File: config.mk
export PLATFORM = asap7
export DESIGN_NAME = m_control
export DESIGN_NICKNAME = d
export VERILOG_FILES = /design/src/rtl/m_control.sv
export SDC_FILE = /design/constraint.sdc
export NUM_CORES = 1
export LEC_CHECK = 0
export CAP_MARGIN = 20
export CORE_AREA = 2 2 6.7 10.3
export CORNER = TC
export CTS_BUF_LIST = BUFx8_ASAP7_75t_R
export DETAILED_ROUTE_END_ITERATION = 10
export DIE_AREA = 0 0 8.7 12.3
export DONT_BUFFER_PORTS = 1
export SYNTH_ARGS = -nofsm -noshare
export SYNTH_HDL_FRONTEND = slang
export SYNTH_SLANG_ARGS = --single-unit
File: constraint.sdc
# times in ps, capacitances in fF
create_clock -name clk -period 285 [get_ports clk]
set_input_delay 42.75 -clock clk [delete_from_list [all_inputs] [get_ports clk]]
set_output_delay 42.75 -clock clk [all_outputs]
set_load 5 [all_outputs]
File: src/rtl/m_control.sv
// m_control: sequencer for the M-extension multiply/divide unit.
// Accepts one MUL*/DIV*/REM* op at a time and steps the m_registers
// datapath through load, multiply or 32-step restoring divide, then
// flags completion with the result select and sign-fixup request.
module m_control #(
    parameter int unsigned MUL_LAT = 2  // DSP product latency after A/B registered, 1..7
) (
    input  logic       clk,
    input  logic       resetn,
    input  logic       start,
    input  logic [2:0] funct3,
    input  logic       rs1_sign,
    input  logic       rs2_sign,
    input  logic       rs2_zero,
    input  logic       sub_neg,
    input  logic       flush,
    output logic       ready,
    output logic       done,
    output logic       res_sel,
    output logic       res_neg,
    output logic [1:0] mux_A,
    output logic [1:0] mux_B,
    output logic [2:0] mux_R,
    output logic [1:0] mux_D,
    output logic [1:0] mux_Z
);

    // m_registers select encodings
    localparam logic [1:0] A_ZERO       = 2'd0;
    localparam logic [1:0] A_KEEP       = 2'd1;
    localparam logic [1:0] A_R_SIGNED   = 2'd2;
    localparam logic [1:0] A_R_UNSIGNED = 2'd3;
    localparam logic [1:0] B_ZERO       = 2'd0;
    localparam logic [1:0] B_KEEP       = 2'd1;
    localparam logic [1:0] B_D_SIGNED   = 2'd2;
    localparam logic [1:0] B_D_UNSIGNED = 2'd3;
    localparam logic [2:0] R_KEEP       = 3'd0;
    localparam logic [2:0] R_A          = 3'd1;
    localparam logic [2:0] R_A_NEG      = 3'd2;
    localparam logic [2:0] R_MULT_LOWER = 3'd3;
    localparam logic [2:0] R_SUB_KEEP   = 3'd4;
    localparam logic [1:0] D_KEEP       = 2'd0;
    localparam logic [1:0] D_B          = 2'd1;
    localparam logic [1:0] D_B_NEG      = 2'd2;
    localparam logic [1:0] D_SHR        = 2'd3;
    localparam logic [1:0] Z_KEEP       = 2'd0;
    localparam logic [1:0] Z_ZERO       = 2'd1;
    localparam logic [1:0] Z_MULT_UPPER = 2'd2;
    localparam logic [1:0] Z_SHL_ADD    = 2'd3;

    // Last MWAIT count value; only meaningful when MUL_LAT > 1
    localparam logic [4:0] MWAIT_LAST = 5'((MUL_LAT > 1) ? (MUL_LAT - 2) : 0);

    typedef enum logic [2:0] {
        S_IDLE, S_LOAD, S_MOPR, S_MWAIT, S_MCAP, S_DITER, S_DONE
    } state_t;

    state_t     state, state_next;
    logic [4:0] cnt, cnt_next;
    logic [2:0] op_f3;
    logic       op_s1, op_s2, op_z;
    logic       accept;

    logic       op_div, op_signed, op_b_signed;
    logic [1:0] a_sel, b_sel;

    // The subtractor borrow is consumed inside m_registers (SUB_KEEP / SHL_ADD)
    logic       unused;
    assign unused = sub_neg;

    assign op_div      = op_f3[2];
    assign op_signed   = op_div ? !op_f3[0] : (op_f3 != 3'b011);
    assign op_b_signed = !op_f3[2] && !op_f3[1];
    assign a_sel       = op_signed ? A_R_SIGNED : A_R_UNSIGNED;
    assign b_sel       = op_b_signed ? B_D_SIGNED : B_D_UNSIGNED;
    assign accept      = start && ready && !flush;

    // State, counter and latched-operation registers
    always_ff @(posedge clk) begin
        if (!resetn) begin
            state <= S_IDLE;
            cnt   <= '0;
            op_f3 <= '0;
            op_s1 <= 1'b0;
            op_s2 <= 1'b0;
            op_z  <= 1'b0;
        end else begin
            state <= state_next;
            cnt   <= cnt_next;
            if (accept) begin
                op_f3 <= funct3;
                op_s1 <= rs1_sign;
                op_s2 <= rs2_sign;
                op_z  <= rs2_zero;
            end
        end
    end

    // Next-state, counter and datapath select decode
    always_comb begin
        state_next = state;
        cnt_next   = cnt;
        mux_A      = A_ZERO;
        mux_B      = B_ZERO;
        mux_R      = R_KEEP;
        mux_D      = D_KEEP;
        mux_Z      = Z_KEEP;
        ready      = (state == S_IDLE);
        done       = 1'b0;
        case (state)
            S_IDLE: begin
                if (start) state_next = S_LOAD;
            end
            S_LOAD: begin
                if (op_div) begin
                    mux_R      = (op_signed && op_s1) ? R_A_NEG : R_A;
                    mux_D      = (op_signed && op_s2) ? D_B_NEG : D_B;
                    mux_Z      = Z_ZERO;
                    cnt_next   = '0;
                    state_next = S_DITER;
                end else begin
                    mux_R      = R_A;
                    mux_D      = D_B;
                    state_next = S_MOPR;
                end
            end
            S_MOPR: begin
                mux_A      = a_sel;
                mux_B      = b_sel;
                cnt_next   = '0;
                state_next = (MUL_LAT > 1) ? S_MWAIT : S_MCAP;
            end
            S_MWAIT: begin
                mux_A = A_KEEP;
                mux_B = B_KEEP;
                if (cnt == MWAIT_LAST) state_next = S_MCAP;
                else                   cnt_next   = cnt + 5'd1;
            end
            S_MCAP: begin
                // A/B reload the same operands so MULT_UPPER sees its sign mode
                mux_A      = a_sel;
                mux_B      = b_sel;
                mux_R      = R_MULT_LOWER;
                mux_Z      = Z_MULT_UPPER;
                state_next = S_DONE;
            end
            S_DITER: begin
                mux_R = R_SUB_KEEP;
                mux_Z = Z_SHL_ADD;
                mux_D = D_SHR;
                if (cnt == 5'd31) state_next = S_DONE;
                else              cnt_next   = cnt + 5'd1;
            end
            S_DONE: begin
                done       = 1'b1;
                state_next = S_IDLE;
            end
            default: state_next = S_IDLE;
        endcase
        if (flush) begin
            state_next = S_IDLE;
            done       = 1'b0;
            mux_A      = A_ZERO;
            mux_B      = B_ZERO;
            mux_R      = R_KEEP;
            mux_D      = D_KEEP;
            mux_Z      = Z_KEEP;
        end
    end

    // Result select and sign fixup, presented only alongside done
    always_comb begin
        res_sel = 1'b0;
        res_neg = 1'b0;
        if (done) begin
            res_sel = (op_f3 == 3'b000) || (op_f3 == 3'b110) || (op_f3 == 3'b111);
            res_neg = ((op_f3 == 3'b100) && (op_s1 ^ op_s2) && !op_z)
                   || ((op_f3 == 3'b110) && op_s1);
        end
    end

endmodule

File: asap7_excerpts/config.mk
# Some lines of asap7/config.mk
# The design's config.mk overrides what is set with ?=.
export DONT_USE_CELLS          = *x1p*_ASAP7* *xp*_ASAP7*
export DONT_USE_CELLS          += SDF* ICG*
export PLACE_DENSITY ?= 0.60
export MIN_ROUTING_LAYER       ?= M2
export MIN_CLK_ROUTING_LAYER   ?= M4
export MAX_ROUTING_LAYER       ?= M7
File: asap7_excerpts/tech.lef
# Some lines of asap7/lef/asap7_tech_1x_201209.lef
LAYER M1
  TYPE ROUTING ;
  DIRECTION VERTICAL ;
  PITCH 0.036 ;
  WIDTH 0.018 ;
END M1
LAYER M2
  TYPE ROUTING ;
  DIRECTION HORIZONTAL ;
  WIDTH 0.018 ;
  PITCH 0.045 0.036 ;
END M2
LAYER M3
  TYPE ROUTING ;
  DIRECTION VERTICAL ;
  PITCH 0.036 ;
  WIDTH 0.018 ;
END M3
LAYER M4
  TYPE ROUTING ;
  DIRECTION HORIZONTAL ;
  PITCH 0.048 ;
  WIDTH 0.024 ;
END M4
LAYER M5
  TYPE ROUTING ;
  DIRECTION VERTICAL ;
  PITCH 0.048 ;
  WIDTH 0.024 ;
END M5
LAYER M6
  TYPE ROUTING ;
  DIRECTION HORIZONTAL ;
  PITCH 0.064 ;
  WIDTH 0.032 ;
END M6
LAYER M7
  TYPE ROUTING ;
  DIRECTION VERTICAL ;
  PITCH 0.064 ;
  WIDTH 0.032 ;
  TYPE ROUTING ;
  DIRECTION VERTICAL ;
END M7
# Some lines of asap7/lef/asap7sc7p5t_28_R_1x_220121a.lef
SITE asap7sc7p5t
  CLASS CORE ;
  SIZE 0.054 BY 0.270 ;
END asap7sc7p5t
File: asap7_excerpts/setRC.tcl
# Some lines of asap7/setRC.tcl
# kohm/um and fF/um, for estimates until the routed wires are extracted.
set_layer_rc -layer M2 -resistance 4.62311E-02 -capacitance 1.84542E-01
set_layer_rc -layer M3 -resistance 3.63251E-02 -capacitance 1.53955E-01
set_layer_rc -layer M4 -resistance 2.03083E-02 -capacitance 1.89434E-01
set_layer_rc -layer M5 -resistance 1.93005E-02 -capacitance 1.71593E-01
set_layer_rc -layer M6 -resistance 1.18619E-02 -capacitance 1.76146E-01
set_layer_rc -layer M7 -resistance 1.25311E-02 -capacitance 1.47030E-01
set_wire_rc -signal -resistance 3.23151E-02 -capacitance 1.73323E-01
set_wire_rc -clock -resistance 5.13971E-02 -capacitance 1.44549E-01
File: asap7_excerpts/cells.lib
/* Parts of the Liberty data used for synthesis and timing (excerpt, values as in the source). It
   holds, for a selection of cell families, the type with the most total area after synthesis of run
   1. Some cells of the worst setup path after layout of run 1 are included. Delay tables are given
   for some arcs of that path. Further tables are examples, with their first few index points only.
   All files have the units and conditions of the first. Everything else is left out. */
/* asap7/lib/NLDM/asap7sc7p5t_AO_RVT_TT_nldm_211120.lib.gz */
library (asap7sc7p5t_AO_RVT_TT_nldm_211120) {
  delay_model : table_lookup;
  capacitive_load_unit (1,ff);
  leakage_power_unit : "1pW";
  time_unit : "1ps";
  voltage_unit : "1V";
  input_threshold_pct_fall : 50;
  input_threshold_pct_rise : 50;
  nom_temperature : 25;
  nom_voltage : 0.7;
  output_threshold_pct_fall : 50;
  output_threshold_pct_rise : 50;
  slew_lower_threshold_pct_fall : 10;
  slew_lower_threshold_pct_rise : 10;
  slew_upper_threshold_pct_fall : 90;
  slew_upper_threshold_pct_rise : 90;
  operating_conditions (PVT_0P7V_25C) {
    process : 1;
    temperature : 25;
    voltage : 0.7;
  }
  cell (AO21x1_ASAP7_75t_R) {
    area : 0.08748;
    leakage_power () {
      value : 121.333;
    }
    pin (Y) {
      direction : output;
      function : "(A1 * A2) + (B)";
      max_capacitance : 46.08;
    }
    pin (A1) {
      direction : input;
      capacitance : 0.556025;
      rise_capacitance : 0.556025;
      fall_capacitance : 0.547479;
    }
    pin (A2) {
      direction : input;
      capacitance : 0.57002;
      rise_capacitance : 0.57002;
      fall_capacitance : 0.56961;
    }
    pin (B) {
      direction : input;
      capacitance : 0.570737;
      rise_capacitance : 0.56451;
      fall_capacitance : 0.570737;
    }
  }
}
/* asap7/lib/NLDM/asap7sc7p5t_INVBUF_RVT_TT_nldm_220122.lib.gz */
library (asap7sc7p5t_INVBUF_RVT_TT_nldm_211120) {
  cell (INVx1_ASAP7_75t_R) {
    area : 0.04374;
    leakage_power () {
      value : 51.1588;
    }
    pin (Y) {
      direction : output;
      function : "!A";
      max_capacitance : 46.08;
    }
    pin (A) {
      direction : input;
      capacitance : 0.619928;
      rise_capacitance : 0.619928;
      fall_capacitance : 0.619647;
    }
  }
}
/* asap7/lib/NLDM/asap7sc7p5t_OA_RVT_TT_nldm_211120.lib.gz */
library (asap7sc7p5t_OA_RVT_TT_nldm_211120) {
  lu_table_template (delay_template_7x7_x1) {
    variable_1 : input_net_transition;
    variable_2 : total_output_net_capacitance;
  }
  cell (OA211x2_ASAP7_75t_R) {
    area : 0.11664;
    leakage_power () {
      value : 158.446;
    }
    pin (Y) {
      direction : output;
      function : "(A1 * B * C) + (A2 * B * C)";
      max_capacitance : 92.16;
    }
    pin (A1) {
      direction : input;
      capacitance : 0.488092;
      rise_capacitance : 0.483123;
      fall_capacitance : 0.488092;
    }
    pin (A2) {
      direction : input;
      capacitance : 0.516908;
      rise_capacitance : 0.516651;
      fall_capacitance : 0.516908;
    }
    pin (B) {
      direction : input;
      capacitance : 0.393812;
      rise_capacitance : 0.393812;
      fall_capacitance : 0.387549;
    }
    pin (C) {
      direction : input;
      capacitance : 0.404454;
      rise_capacitance : 0.404454;
      fall_capacitance : 0.395856;
    }
  }
  cell (OAI21x1_ASAP7_75t_R) {
    area : 0.11664;
    pin (Y) {
      direction : output;
      function : "(!A1 * !A2) + (!B)";
      max_capacitance : 46.08;
      timing () {
        related_pin : "A1";
        timing_sense : negative_unate;
        timing_type : combinational;
        cell_rise (delay_template_7x7_x1) {
          index_1 ("5, 10, 20, 40, 80, 160, 320");
          index_2 ("0.72, 1.44, 2.88, 5.76, 11.52, 23.04, 46.08");
          values ( \
            "10.3316, 13.1814, 18.8372, 30.0249, 52.3277, 96.8692, 185.869", \
            "11.8486, 14.727, 20.4185, 31.5702, 53.9106, 98.4307, 187.404", \
            "14.9952, 18.023, 23.7343, 34.8714, 57.1136, 101.681, 190.586", \
            "19.4931, 23.4895, 30.292, 41.7025, 63.7443, 108.134, 197.146", \
            "25.6414, 30.8957, 39.9554, 54.438, 77.4349, 121.961, 210.727", \
            "34.0132, 41.0289, 53.0984, 72.1754, 102.44, 149.52, 238.686", \
            "46.4748, 55.475, 71.1027, 96.6761, 136.315, 198.535, 293.891" \
          );
        }
      }
    }
    pin (A1) {
      direction : input;
      capacitance : 1.1124;
      rise_capacitance : 1.1124;
      fall_capacitance : 1.09705;
    }
    pin (A2) {
      direction : input;
      capacitance : 0.952497;
      rise_capacitance : 0.952497;
      fall_capacitance : 0.952422;
    }
    pin (B) {
      direction : input;
      capacitance : 1.25069;
      rise_capacitance : 1.24855;
      fall_capacitance : 1.25069;
    }
  }
}
/* asap7/lib/NLDM/asap7sc7p5t_SEQ_RVT_TT_nldm_220123.lib */
library (asap7sc7p5t_SEQ_RVT_TT_nldm_220123) {
  power_lut_template (passive_power_template_7x1) {
    variable_1 : input_transition_time;
  }
  cell (DFFHQNx1_ASAP7_75t_R) {
    area : 0.2916;
    leakage_power () {
      value : 229.737;
    }
    pin (QN) {
      direction : output;
      function : "IQN";
      max_capacitance : 46.08;
    }
    pin (CLK) {
      direction : input;
      capacitance : 0.474736;
      rise_capacitance : 0.474467;
      fall_capacitance : 0.474736;
      internal_power () {
        when : "(!D * !QN)";
        fall_power (passive_power_template_7x1) {
          index_1 ("5, 10, 20");
          values ( \
            "0.573837, 0.570405, 0.564506" \
          );
        }
      }
    }
    pin (D) {
      direction : input;
      capacitance : 0.558822;
      rise_capacitance : 0.558822;
      fall_capacitance : 0.555706;
    }
    ff (IQN,IQNN) {
      clocked_on : "CLK";
      next_state : "!D";
    }
  }
}
/* asap7/lib/NLDM/asap7sc7p5t_SIMPLE_RVT_TT_nldm_211120.lib.gz */
library (asap7sc7p5t_SIMPLE_RVT_TT_nldm_211120) {
  lu_table_template (delay_template_7x7_x1) {
    variable_1 : input_net_transition;
    variable_2 : total_output_net_capacitance;
  }
  cell (AND3x1_ASAP7_75t_R) {
    area : 0.08748;
    leakage_power () {
      value : 100.76;
    }
    pin (Y) {
      direction : output;
      function : "(A * B * C)";
      max_capacitance : 46.08;
    }
    pin (A) {
      direction : input;
      capacitance : 0.589755;
      rise_capacitance : 0.589102;
      fall_capacitance : 0.589755;
    }
    pin (B) {
      direction : input;
      capacitance : 0.553015;
      rise_capacitance : 0.553015;
      fall_capacitance : 0.541101;
    }
    pin (C) {
      direction : input;
      capacitance : 0.55229;
      rise_capacitance : 0.55229;
      fall_capacitance : 0.539277;
    }
  }
  cell (AND3x2_ASAP7_75t_R) {
    area : 0.10206;
    pin (Y) {
      direction : output;
      function : "(A * B * C)";
      max_capacitance : 92.16;
      timing () {
        related_pin : "C";
        timing_sense : positive_unate;
        timing_type : combinational;
        cell_rise (delay_template_7x7_x1) {
          index_1 ("5, 10, 20, 40, 80, 160, 320");
          index_2 ("1.44, 2.88, 5.76, 11.52, 23.04, 46.08, 92.16");
          values ( \
            "28.4728, 32.6831, 39.7317, 52.047, 75.2912, 121.055, 212.298", \
            "29.4697, 33.7003, 40.7189, 53.0477, 76.2964, 122.062, 213.306", \
            "31.2282, 35.4503, 42.4822, 54.8021, 78.0484, 123.815, 215.06", \
            "34.4081, 38.6783, 45.7225, 58.0722, 81.328, 127.091, 218.334", \
            "39.4322, 43.8043, 50.9881, 63.4838, 86.8815, 132.658, 223.892", \
            "46.8616, 51.4151, 58.7576, 71.4573, 94.9585, 140.929, 232.218", \
            "57.3163, 62.2785, 70.1061, 83.1263, 106.639, 152.69, 244.015" \
          );
        }
      }
    }
    pin (A) {
      direction : input;
      capacitance : 0.590458;
      rise_capacitance : 0.589166;
      fall_capacitance : 0.590458;
    }
    pin (B) {
      direction : input;
      capacitance : 0.550805;
      rise_capacitance : 0.550805;
      fall_capacitance : 0.539369;
    }
    pin (C) {
      direction : input;
      capacitance : 0.584114;
      rise_capacitance : 0.584114;
      fall_capacitance : 0.571866;
    }
  }
}
# After elaboration in Yosys (flattened, before gate mapping)
# Cells that the tools add are included.
# classes
n_eq_ne	17
n_shift	0
div	0
multipliers	0
n_bitwise	2
muxes	31
order_cmp	0
n_reduce_logical	24
add_sub_neg	1
# op_table
cell	count
$pmux W5 S4	1
$eq A3 B3 Y1 const B	6
$pmux W3 S6	1
$mux W2	8
$mux W3	5
$mux W5	3
$ne A2 B2 Y1 const B	6
$pmux W2 S2	3
$pmux W3 S3	1
$logic_and A1 B1 Y1	8
$mux W1	8
$eq A3 B2 Y1 const B	2
$logic_not A3 Y1	2
$pmux W2 S3	1
$add A5 B1 Y5 const B	1
$eq A5 B5 Y1 const B	1
$logic_not A1 Y1	5
$logic_not A5 Y1	1
$reduce_and A4 Y1	1
$reduce_bool A4 Y1	1
$reduce_or A2 Y1	2
$eq A3 B1 Y1 const B	1
$logic_or A1 B1 Y1	3
$ne A3 B2 Y1 const B	1
3 further kinds	3
# totals
wordCells	81
mem_count	0
latch_bits	0
input_bits	11
ramBits	0
mem_bits_ro	0
regBits	14

# Depth between registers and ports, before layout
# Gate-level depths: netlist of run 1.
# depth
ltp_word	7
mapped_depth	7

# Worst setup path after synthesis of run 1
# OpenSTA, ideal clock, no wires.
# synth_timing
kind	reg2out
startpoint	reg state[2]
endpoint	out mux_B[0]
path_buffers	2
stages_incl_launch_ff	8
slack_ps	15.5
arrival_ps	226.7
cell_sequence	DFFHQNx1 -> BUFx6f -> XNOR2x2 -> INVx1 -> AND3x1 -> BUFx2 -> OAI21x1 -> NAND2x1
# synth_between
elab_chain_cells	4
word_cells_on_any_way	6
classes_between	eq/ne: 3; mux: 2; reduce/logical: 1
# synth_lines
element	line	rtl
start, declared	58	state_t state, state_next;
start signal, assigned	88	state <= state_next;
$eq A3 B3 Y1 / $eq A3 B2 Y1 (equally long branches)	110	case (state)
$reduce_or A2 Y1 (no line)	--	
$pmux W2 S2 *	110	
$mux W2 *	160	if (flush) begin
end, declared	22	output logic [1:0] mux_B,
# Mark *: on every way between the ends. The rest lies on a longest branch, timed or not.

# Worst setup path in the final report of run 1
# layout_timing
startpoint	reg state[1]
endpoint	out mux_A[0]
# layout_between
elab_chain_cells	4
word_cells_on_any_way	6
classes_between	eq/ne: 3; mux: 2; reduce/logical: 1
# layout_lines
element	line	rtl
$eq A3 B3 Y1 / $eq A3 B2 Y1 (equally long branches)	110	
$reduce_or A2 Y1 (no line)	--	
$pmux W2 S2 *	110	
$mux W2 *	160	
end, declared	21	output logic [1:0] mux_A,
# Marked as above.

# Use of the excerpt's cells after synthesis of run 1
# synth_cell_usage
lib_cell	count	total_area_um2
DFFHQNx1	14	4.082
OA211x2	14	1.633
INVx1	20	0.875
AND3x1	9	0.787
AO21x1	9	0.787
OAI21x1	2	0.233
types not in the excerpt (21)	57	5.934
total	125	14.332

# Cell delays on the worst setup path of the routed design of run 1
# Loads are pin plus wire capacitance. Wire resistance can move a delay away from a plain table lookup.
# layout_launch
kind	reg2out
launch_clock_arrival_ps	42.6
# layout_arcs
lib_cell	arc	edge_in_out	wire_delay_in_ps	in_slew_ps	fanout	load_fF	arc_delay_ps
DFFHQNx1	CLK->QN	rise->rise	0.0	12.1	3	2.78	61.5
XNOR2x2	B->Y	rise->fall	0.2	36.7	2	1.64	42.0
INVx1	A->Y	fall->rise	0.2	12.8	1	0.75	9.6
AND3x2	C->Y	rise->rise	0.1	10.6	2	2.06	31.3
OAI21x1	B->Y	rise->fall	0.2	17.8	2	3.41	20.0
OAI21x1	A1->Y	fall->rise	0.2	32.3	1	5.50	37.6
# layout_capture
arrival_ps	246.4
required_time_ps	242.2
slack_ps	-4.2

==> results.yml, run 1 <==
run_status:
  status: "finished, violations left"
  violations: "negative setup slack"
setup_path:
  timing.rr.end: "op_s2$_SDFFE_PN0P_"
  worst_ep_required_time_ps: 242
  crit_path_top_delay_cell: "DFFHQNx1"
  worstRegToRegCells: 7
  criticalPathCategory: "reg2out"
  r2r_slack_ps: 8
  worst_path_largest_cell_delay_ps: 61
  cp-end-kind: "output pin"
  worst-path-max-fanout: 3
  critPathMostFrequentCell: "OAI21x1"
  r2r_start: "state[2]$_SDFFE_PP0P_"
  start_kind: "register"
  cp_cell_sequence: "XNOR2x2 > INVx1 > AND3x2 > OAI21x1 > OAI21x1"
  arrival_ps: 246
sta:
  worst_slack_ps: -4.19
  finalSetupViolations: 1
  clock.fmax_ghz: 3.46
  tightest_slew_ps: 101
  clock_skew_ps: 1.37
  fin_crit_ps: 289
  slew_headroom: 0.685
  hold_viol: 0
  fin_crit_sh: 1.01
  drv_slew: 0
  rsz0062_at_grt: "true"
  tns_ps: -4.19
cells_and_area:
  syn_to_final_growth_pct: 21.0
  diodes: 0
  drive_gt1_frac: 0.363
  fin_nets: 148
global_routing:
  grt_usage: 0.0377
  grt_pass1_wl_um: 525
  grt_start_max_net_pins: 18
  grt_pass1_vias: 1143
  grt.overflow.total: 0
floorplanning:
  core_um2: 37.6
  rows: 30
  die-area_um2: 107
  fp.dieH_um: 12.3
  io_pins: 26
  initial_utilization: 0.381
  die_w_um: 8.70
clock_network:
  tritoncts: "built"
  htree_num_levels: 1
  clkSinkCount: 14
  max-clock-path-buffers: 2
  cts_buffers: 3
  insertion_delay_ps: 43
  cts_root_buffer: "BUFx8"
  path_clk_slew_ps: 12
  cts_hold_buffers: 0
power_and_ir_drop:
  p_seq_frac: 0.422
  intPower_mw: 0.114
  netSwitchingFraction: 0.265
  power_switching_mw: 0.0411
  comb_power_share: 0.224
  ir_drop_v: 0.00270
  power_density_nw_per_um2: 8940
  power_leakage_nw: 15.8
  finalPower_mw: 0.155
  p_clk_frac: 0.354
routing:
  drtIter0Drc: 39
  drt_first_pass_iters: 3
  wirelength_um: 331
  drc: 0
  viasPerCell: 6.19
  vias: 1208
  ant_nets: 0
  drt-wirelength-per-cell_um: 1.70
placed_design:
  hpwl_um: 258
  gp_congestion: 0.506
  io_buffers: 0
synthesis:
  synth_nets: 136
  yosys_warnings: 1
  syn_avg_cell_area_um2: 0.115
  netlist_area_um2: 14.3
  ys_ff_latch: 14
  synthCells: 125
  synth_cell_types: 27
  ys_seq_area_frac: 0.285
hold_path:
  hold_depth: 1
  hp-class: "in2reg"
  holdPathEnd: "cnt[0]$_SDFFE_PN0P_"
  hold_start: "resetn"
flow_run:
  maxCapViolCount: 0
-- repair_timing --
item	in CTS	in global routing
setup buffers	4	3
gates resized for setup	2	3
pin swaps	1	1
setup endpoints to repair	3	4
-- worst max-delay path by stage --
stage                                     start                    end  slack [ps]  cells past startpoint
after CTS                 state[2]$_SDFFE_PP0P_               mux_B[0]         -12                      5
final                     state[1]$_SDFFE_PP0P_               mux_A[0]          -4                      5
after detailed placement  state[2]$_SDFFE_PP0P_  op_f3[0]$_SDFFE_PN0P_          23                      5
after global placement    state[2]$_SDFFE_PP0P_      op_z$_SDFFE_PN0P_          25                      5
after global routing      state[1]$_SDFFE_PP0P_               mux_A[0]          -7                      5
after floorplan           state[2]$_SDFFE_PP0P_               mux_B[0]          16                      7
-- sequential cells by signal, indices dropped and copies added (netlist names) --
| name | cells |
|---|---|
| op_s1 | 1 |
| op_z | 1 |
| cnt | 5 |
| state | 3 |
| op_s2 | 1 |
| op_f3 | 3 |
-- through the flow --
step                      hold slack [ps]  cells  setup WS [ps]  instance area [µm²]   util
after floorplan                      53.3    125           15.5                 14.3      -
after global placement               48.7    185           24.8                 16.0  0.426
after detailed placement             49.0    185           22.8                 16.0  0.426
after CTS                            2.32    192          -11.6                 17.0  0.452
after global routing                 3.34    195          -7.05                 17.3  0.461
final                                4.17    195          -4.19                 17.3  0.461
-- metal layers --
layer / vias to the layer above / GRT usage / wire, µm
M6: 0 / 0 / 0
M7: - / 0 / 0
M1: 466 / - / -
M3: 92 / 0.0870 / 185
M4: 23 / 0.0188 / 35
M5: 0 / 0.0170 / 16
M2: 627 / 0.0583 / 94
-- cell usage after synthesis --
| cell type | n | area share |
|---|---|---|
| NAND2x1 | 8 | 0.049 |
| OR3x1 | 8 | 0.049 |
| OAI21x1 | 2 | 0.016 |
| OR5x1 | 1 | 0.0081 |
| NOR2x1 | 4 | 0.024 |
| AO21x1 | 9 | 0.055 |
| AND5x1 | 1 | 0.0081 |
| DFFHQNx1 | 14 | 0.28 |
| AOI21x1 | 2 | 0.016 |
| AND4x1 | 4 | 0.028 |
| OR4x1 | 2 | 0.014 |
| NOR2x2 | 1 | 0.010 |
| AO32x1 | 4 | 0.033 |
| BUFx2 | 5 | 0.025 |
| AOI211x1 | 1 | 0.012 |
| INVx4 | 1 | 0.0061 |
| AO22x1 | 1 | 0.0092 |
| NOR3x1 | 1 | 0.011 |
| AND2x2 | 5 | 0.031 |
| AND5x2 | 1 | 0.020 |
| XNOR2x2 | 1 | 0.011 |
| OA211x2 | 14 | 0.11 |
| OR2x2 | 1 | 0.0061 |
| BUFx6f | 2 | 0.020 |
| AND3x1 | 9 | 0.055 |
| INVx1 | 20 | 0.061 |
| OA21x2 | 3 | 0.021 |
-- logic make-up (layout without fill, tap and decap cells) --
group                     Yosys count  in the layout  synth area share
and+or+nand+nor                    46             46             0.314
xor gates and xnor gates            1              1            0.0112
buffers and inverters              28             38             0.113
DFF                                14             14             0.285
AOI/OAI and AO/OA                  36             36             0.277
-- critical path: cells and delay by family, from the launching register on --
kind                      cells  cell delay (ps)
buffers and inverters         1               10
and+or+nand+nor               1               31
xor gates and xnor gates      1               42
AOI/OAI and AO/OA             2               58
DFF                           1               61
-- cells in the final DEF (no fill, tap or decap), drive strengths merged --
master,synthesis,layout
AND2,5,5
AND3,9,9
AND4,4,4
AND5,2,2
AO21,9,9
AO22,1,1
AO32,4,4
AOI21,2,2
AOI211,1,1
BUF,7,17
DFFHQN,14,14
INV,21,21
NAND2,8,8
NOR2,5,5
NOR3,1,1
OA21,3,3
OA211,14,14
OAI21,2,2
OR2,1,1
OR3,8,8
OR4,2,2
OR5,1,1
XNOR2,1,1
-- power groups by stage --
stage	Combinational [mW]	Clock, mW	Sequential, mW
5_1_grt	0.0359	0.0573	0.0656
6_report	0.0346	0.0549	0.0654
3_5_place_dp	0.0315	0	0.0672
2_1_floorplan	0.0296	0	0.0671
4_1_cts	0.0331	0.0556	0.0657
3_3_place_gp	0.0313	0	0.0671
-- layout make-up --
cell class / instances / area [µm²]
well taps: 60 / 1.75
repair buffers: 14 / 1.22
inverters: 21 / 0.962
flip-flops and latches: 14 / 4.08
multi-input cells: 83 / 8.79
clock buffers: 3 / 0.525
fillers: 208 / 20.3
Power figures use the tool's default switching activity.
==> run 2: changes to the inputs <==
Settings changed: CTS_BUF_LIST BUFx8_ASAP7_75t_R to unset, RECOVER_POWER set to 25.
==> run 2 against run 1 <==
Net effect:
- fmax grew 1.3%
- sequential share of layout area grew 0.86 points
- flip-flop and latch count is the same
- sequential power shrank 1%
- clock-buffer cell count is the same
- first-iteration DRC count grew 13%
- total power shrank 18%
- the run still ends with negative setup slack unresolved
==> results.yml, run 2 (same netlist as run 1, synthesis figures left out) <==
cells_and_area:
  diodes: 0
  fillerInstances: 204
  largest_reg_flops: 5
  layout_commonest_cell: "INVx1"
  layout_common_cells: "INVx1 (20), OA211x2 (14), DFFHQNx1 (14)"
  drive_gt1_frac: 0.346
  utilization: 0.445
  largest-register: "cnt"
  fin_nets: 146
  syn_to_final_growth_pct: 16.7
  reg_top3: "cnt: 5 flops, op_f3: 3 flops, state: 3 flops"
global_routing:
  grt_usage: 0.0378
  grt_pass1_wl_um: 533
  grt_pass1_vias: 1141
  grt.overflow.total: 0
  grt_start_max_net_pins: 18
placed_design:
  gp_congestion: 0.506
  io_buffers: 0
  hpwl_um: 258
setup_path:
  cp_cell_sequence: "XNOR2x2 > INVx1 > AND3x2 > OAI21x1 > OAI21x1"
  start_kind: "register"
  arrival_ps: 243
  worst-path-max-fanout: 3
  worst_path_largest_cell_delay_ps: 65
  crit_path_top_delay_cell: "DFFHQNx1"
  criticalPathCategory: "reg2out"
  worst_ep_required_time_ps: 242
  critPathMostFrequentCell: "OAI21x1"
  cp-end-kind: "output pin"
floorplanning:
  core_um2: 37.6
  io_pins: 26
  die_w_um: 8.70
  die-area_um2: 107
  fp.dieH_um: 12.3
  initial_utilization: 0.381
  rows: 30
sta:
  worst_slack_ps: -0.465
  slew_headroom: 0.683
  fin_crit_sh: 1.00
  tightest_slew_ps: 101
  hold_viol: 0
  rsz0062_at_grt: "true"
  fin_crit_ps: 285
  drv_slew: 0
  clock_skew_ps: 3.11
  finalSetupViolations: 2
  clock.fmax_ghz: 3.50
  tns_ps: -0.821
routing:
  dr.max_layer_used: "M5"
  dr_wl_m3_um: 184
  m4_length_um: 27
  drc: 0
  ant_nets: 0
  m2Wirelength_um: 99
  viasPerCell: 6.20
  vias: 1196
  drt_first_pass_iters: 3
  drt-wirelength-per-cell_um: 1.70
  wirelength_um: 329
  drtIter0Drc: 44
power_and_ir_drop:
  power_density_nw_per_um2: 7630
  ir_drop_v: 0.00210
  finalPower_mw: 0.128
  power_leakage_nw: 14.8
hold_path:
  hp-class: "in2reg"
clock_network:
  max-clock-path-buffers: 2
  htree_num_levels: 1
  cts_buffers: 3
  clkSinkCount: 14
  insertion_delay_ps: 42
  tritoncts: "built"
  path_clk_slew_ps: 25
  cts_root_buffer: "BUFx2"
run_status:
  violations: "negative setup slack"
  status: "finished, violations left"
flow_run:
  maxCapViolCount: 0
## run 2: final cells by class
| class | count | area (µm²) | area share |
|---|---|---|---|
| Inverter | 21 | 0.962 | 0.0575 |
| Clock buffer | 3 | 0.219 | 0.0131 |
| Sequential cell | 14 | 4.08 | 0.244 |
| Multi-Input combinational cell | 83 | 8.68 | 0.519 |
| Timing Repair Buffer | 12 | 1.04 | 0.0619 |
| Tap cell | 60 | 1.75 | 0.105 |
## run 2: stage by stage
step,hold WS (ps),cells,setup WS [ps],cell area (µm²)
floorplan,53.3,125,15.5,14.3
global placement,48.7,185,24.8,16.0
detailed placement,49.0,185,22.8,16.0
CTS,5.67,194,-2.42,17.0
global route,4.13,193,-5.40,16.7
finish,6.29,193,-0.465,16.7
## run 2: layer usage
metal	GRT usage	vias up
M7	0	-
M2	0.0613	651
M6	0	0
M1	-	462
M4	0.0185	22
M3	0.0865	61
M5	0.0155	0
## run 2: repair_timing
action,in CTS,in global routing
hold buffers,1,0
endpoints found under the hold margin,1,0
pin swaps,1,1
endpoints found under the setup margin,3,4
resized for setup,5,2
gates cloned,0,0
setup buffers,5,0
## run 2: final timing paths
check	cells past startpoint	end	startpoint	slack [ps]
worst max-delay path	5	mux_A[0]	state[1]$_SDFFE_PP0P_	-0.5
worst min-delay path	2	state[1]$_SDFFE_PP0P_	flush	6
worst min register to register	2	cnt[2]$_SDFFE_PN0P_	cnt[2]$_SDFFE_PN0P_	80
worst max register to register	6	op_s2$_SDFFE_PN0P_	state[2]$_SDFFE_PP0P_	10
## run 2: critical path, delay by kind of cell, from the launching register on
family | cells | cell delay, ps
simple gates | 1 | 32
xor+xnor | 1 | 42
compound gates | 2 | 50
buf+inv | 1 | 10
flops | 1 | 65
## run 2: where the power goes
part / leakage [nW] / internal [mW] / switching (mW) / total [mW]
combinational: 11.5 / 0.0149 / 0.0190 / 0.0340
sequential: 3.11 / 0.0616 / 0.00287 / 0.0645
clock: 0.205 / 0.0109 / 0.0182 / 0.0292
total: 14.8 / 0.0875 / 0.0401 / 0.128
==> run 3: changes to the inputs <==
Settings changed: CORE_AREA 2 2 6.7 10.3 to 2.5 2.5 7.2 10.8, DIE_AREA 0 0 8.7 12.3 to 0 0 9.7 13.3.
==> run 3 against run 2 <==
Net effect:
- the flow still finishes with violations (negative setup slack)
- critical path depth decreased by 1
- clock power increased by 28%
- routed wire length increased by 1.8%
- register-to-register slack improved by 5 ps
- critical path type unchanged
- critical endpoint is now res_neg
- fmax decreased by 1.4%
==> results.yml, run 3 (same netlist as run 1, synthesis figures left out) <==
sta:
  tns_ps: -8.96
  drv_slew: 0
  worst_slack_ps: -4.64
  fin_crit_sh: 1.02
  clock.fmax_ghz: 3.45
  slew_headroom: 0.683
  tightest_slew_ps: 102
  hold_viol: 0
  hold_slack_ps: 4.39
  fin_crit_ps: 290
  clock_skew_ps: 3.80
  rsz0062_at_grt: "true"
  finalSetupViolations: 3
cells_and_area:
  syn_to_final_growth_pct: 17.4
  reg_top3: "cnt: 5 flops, op_f3: 3 flops, state: 3 flops"
  largest-register: "cnt"
  layout_commonest_cell: "INVx1"
  diodes: 0
  utilization: 0.447
  drive_gt1_frac: 0.348
  layout_common_cells: "INVx1 (20), OA211x2 (14), DFFHQNx1 (13)"
  fillerInstances: 217
  instances_no_fill: 195
  fin_nets: 147
  largest_reg_flops: 5
setup_path:
  worstRegToRegCells: 6
  worst-path-max-fanout: 7
  criticalPathCategory: "reg2out"
  arrival_ps: 247
  worst_ep_required_time_ps: 242
  crit_path_top_delay_cell: "DFFHQNx2"
  timing.rr.end: "op_z$_SDFFE_PN0P_"
  start_kind: "register"
  r2r_start: "state[2]$_SDFFE_PP0P_"
  cp-end-kind: "output pin"
  worst_path_largest_cell_delay_ps: 71
  r2r_slack_ps: 15
  cp_cell_sequence: "BUFx3 > NOR2x1 > AND3x1 > AND4x2"
hold_path:
  hp-class: "in2reg"
  hold_depth: 2
  holdPathEnd: "state[1]$_SDFFE_PP0P_"
  hold_start: "flush"
floorplanning:
  rows: 30
  die-area_um2: 129
  die_w_um: 9.70
  initial_utilization: 0.381
  core_um2: 37.6
  fp.dieH_um: 13.3
  io_pins: 26
clock_network:
  path_clk_slew_ps: 27
  max-clock-path-buffers: 2
  htree_num_levels: 1
  clkSinkCount: 14
  tritoncts: "built"
  insertion_delay_ps: 44
  cts_buffers: 3
  cts_root_buffer: "BUFx2"
global_routing:
  grt.overflow.total: 0
  grt_pass1_vias: 1084
  grt_pass1_wl_um: 516
  grt_usage: 0.0302
  grt_start_max_net_pins: 18
flow_run:
  maxCapViolCount: 0
placed_design:
  io_buffers: 0
  hpwl_um: 268
  dp_cells: 186
  gp_congestion: 0.482
run_status:
  status: "finished, violations left"
  violations: "negative setup slack"
power_and_ir_drop:
  ir_drop_v: 0.00271
  power_leakage_nw: 15.1
  power_density_nw_per_um2: 8090
  finalPower_mw: 0.136
routing:
  drtIter0Drc: 24
  drc: 0
  viasPerCell: 5.93
  vias: 1156
  ant_nets: 0
  drt-wirelength-per-cell_um: 1.72
  wirelength_um: 335
  drt_first_pass_iters: 2
[run 3: metal layers]
layer  up-vias  track usage  wire [µm]
M7           -            0          0
M6           0            0          0
M5           0      0.00769         11
M4          20       0.0186         35
M3          63       0.0720        184
M2         608       0.0469        102
M1         465            -          -
[run 3: worst max-delay path: cells and delay by family (launching register included)]
kind | cells | cell delay [ps]
and+or+nand+nor | 3 | 99
DFF | 1 | 71
buffers and inverters | 1 | 32
[run 3: report_power, final]
group / switching, mW / leakage [nW] / total [mW] / internal [mW]
clock: 0.0203 / 0.341 / 0.0375 / 0.0172
sequential: 0.00295 / 3.16 / 0.0646 / 0.0617
combinational: 0.0185 / 11.6 / 0.0339 / 0.0154
total: 0.0418 / 15.1 / 0.136 / 0.0943
[run 3: per-stage QoR]
stage | setup slack [ps] | cell area (µm²)
after floorplan | 15.5 | 14.3
after global placement | 17.6 | 16.1
after detailed placement | 18.1 | 16.1
after CTS | -21.2 | 16.6
after global routing | -10.8 | 16.8
final | -4.64 | 16.8
[run 3: cell type report]
| type | instances | area, µm² | area share |
|---|---|---|---|
| Inverter | 21 | 0.962 | 0.0572 |
| Sequential cell | 14 | 4.10 | 0.244 |
| Multi-Input combinational cell | 83 | 8.50 | 0.505 |
| Clock buffer | 4 | 0.335 | 0.0199 |
| Tap cell | 60 | 1.75 | 0.104 |
| Timing Repair Buffer | 13 | 1.18 | 0.0702 |
[run 3: worst max path at each step]
stage                                       end                   from  slack [ps]
after floorplan                        mux_B[0]  state[2]$_SDFFE_PP0P_          16
after global placement       op_s1$_SDFFE_PN0P_  state[2]$_SDFFE_PP0P_          18
final                                   res_neg  state[2]$_SDFFE_PP0P_          -5
after global routing                   mux_A[0]  state[2]$_SDFFE_PP0P_         -11
after CTS                              mux_B[0]  state[2]$_SDFFE_PP0P_         -21
after detailed placement  op_f3[1]$_SDFFE_PN0P_  state[2]$_SDFFE_PP0P_          18
[run 3: timing repair]
item,CTS,global route
hold endpoints to repair,1,0
pin swaps,0,2
endpoints found under the setup margin,5,8
gates resized for setup,0,6
setup buffers,1,3
hold buffers,1,0
cloned,0,0
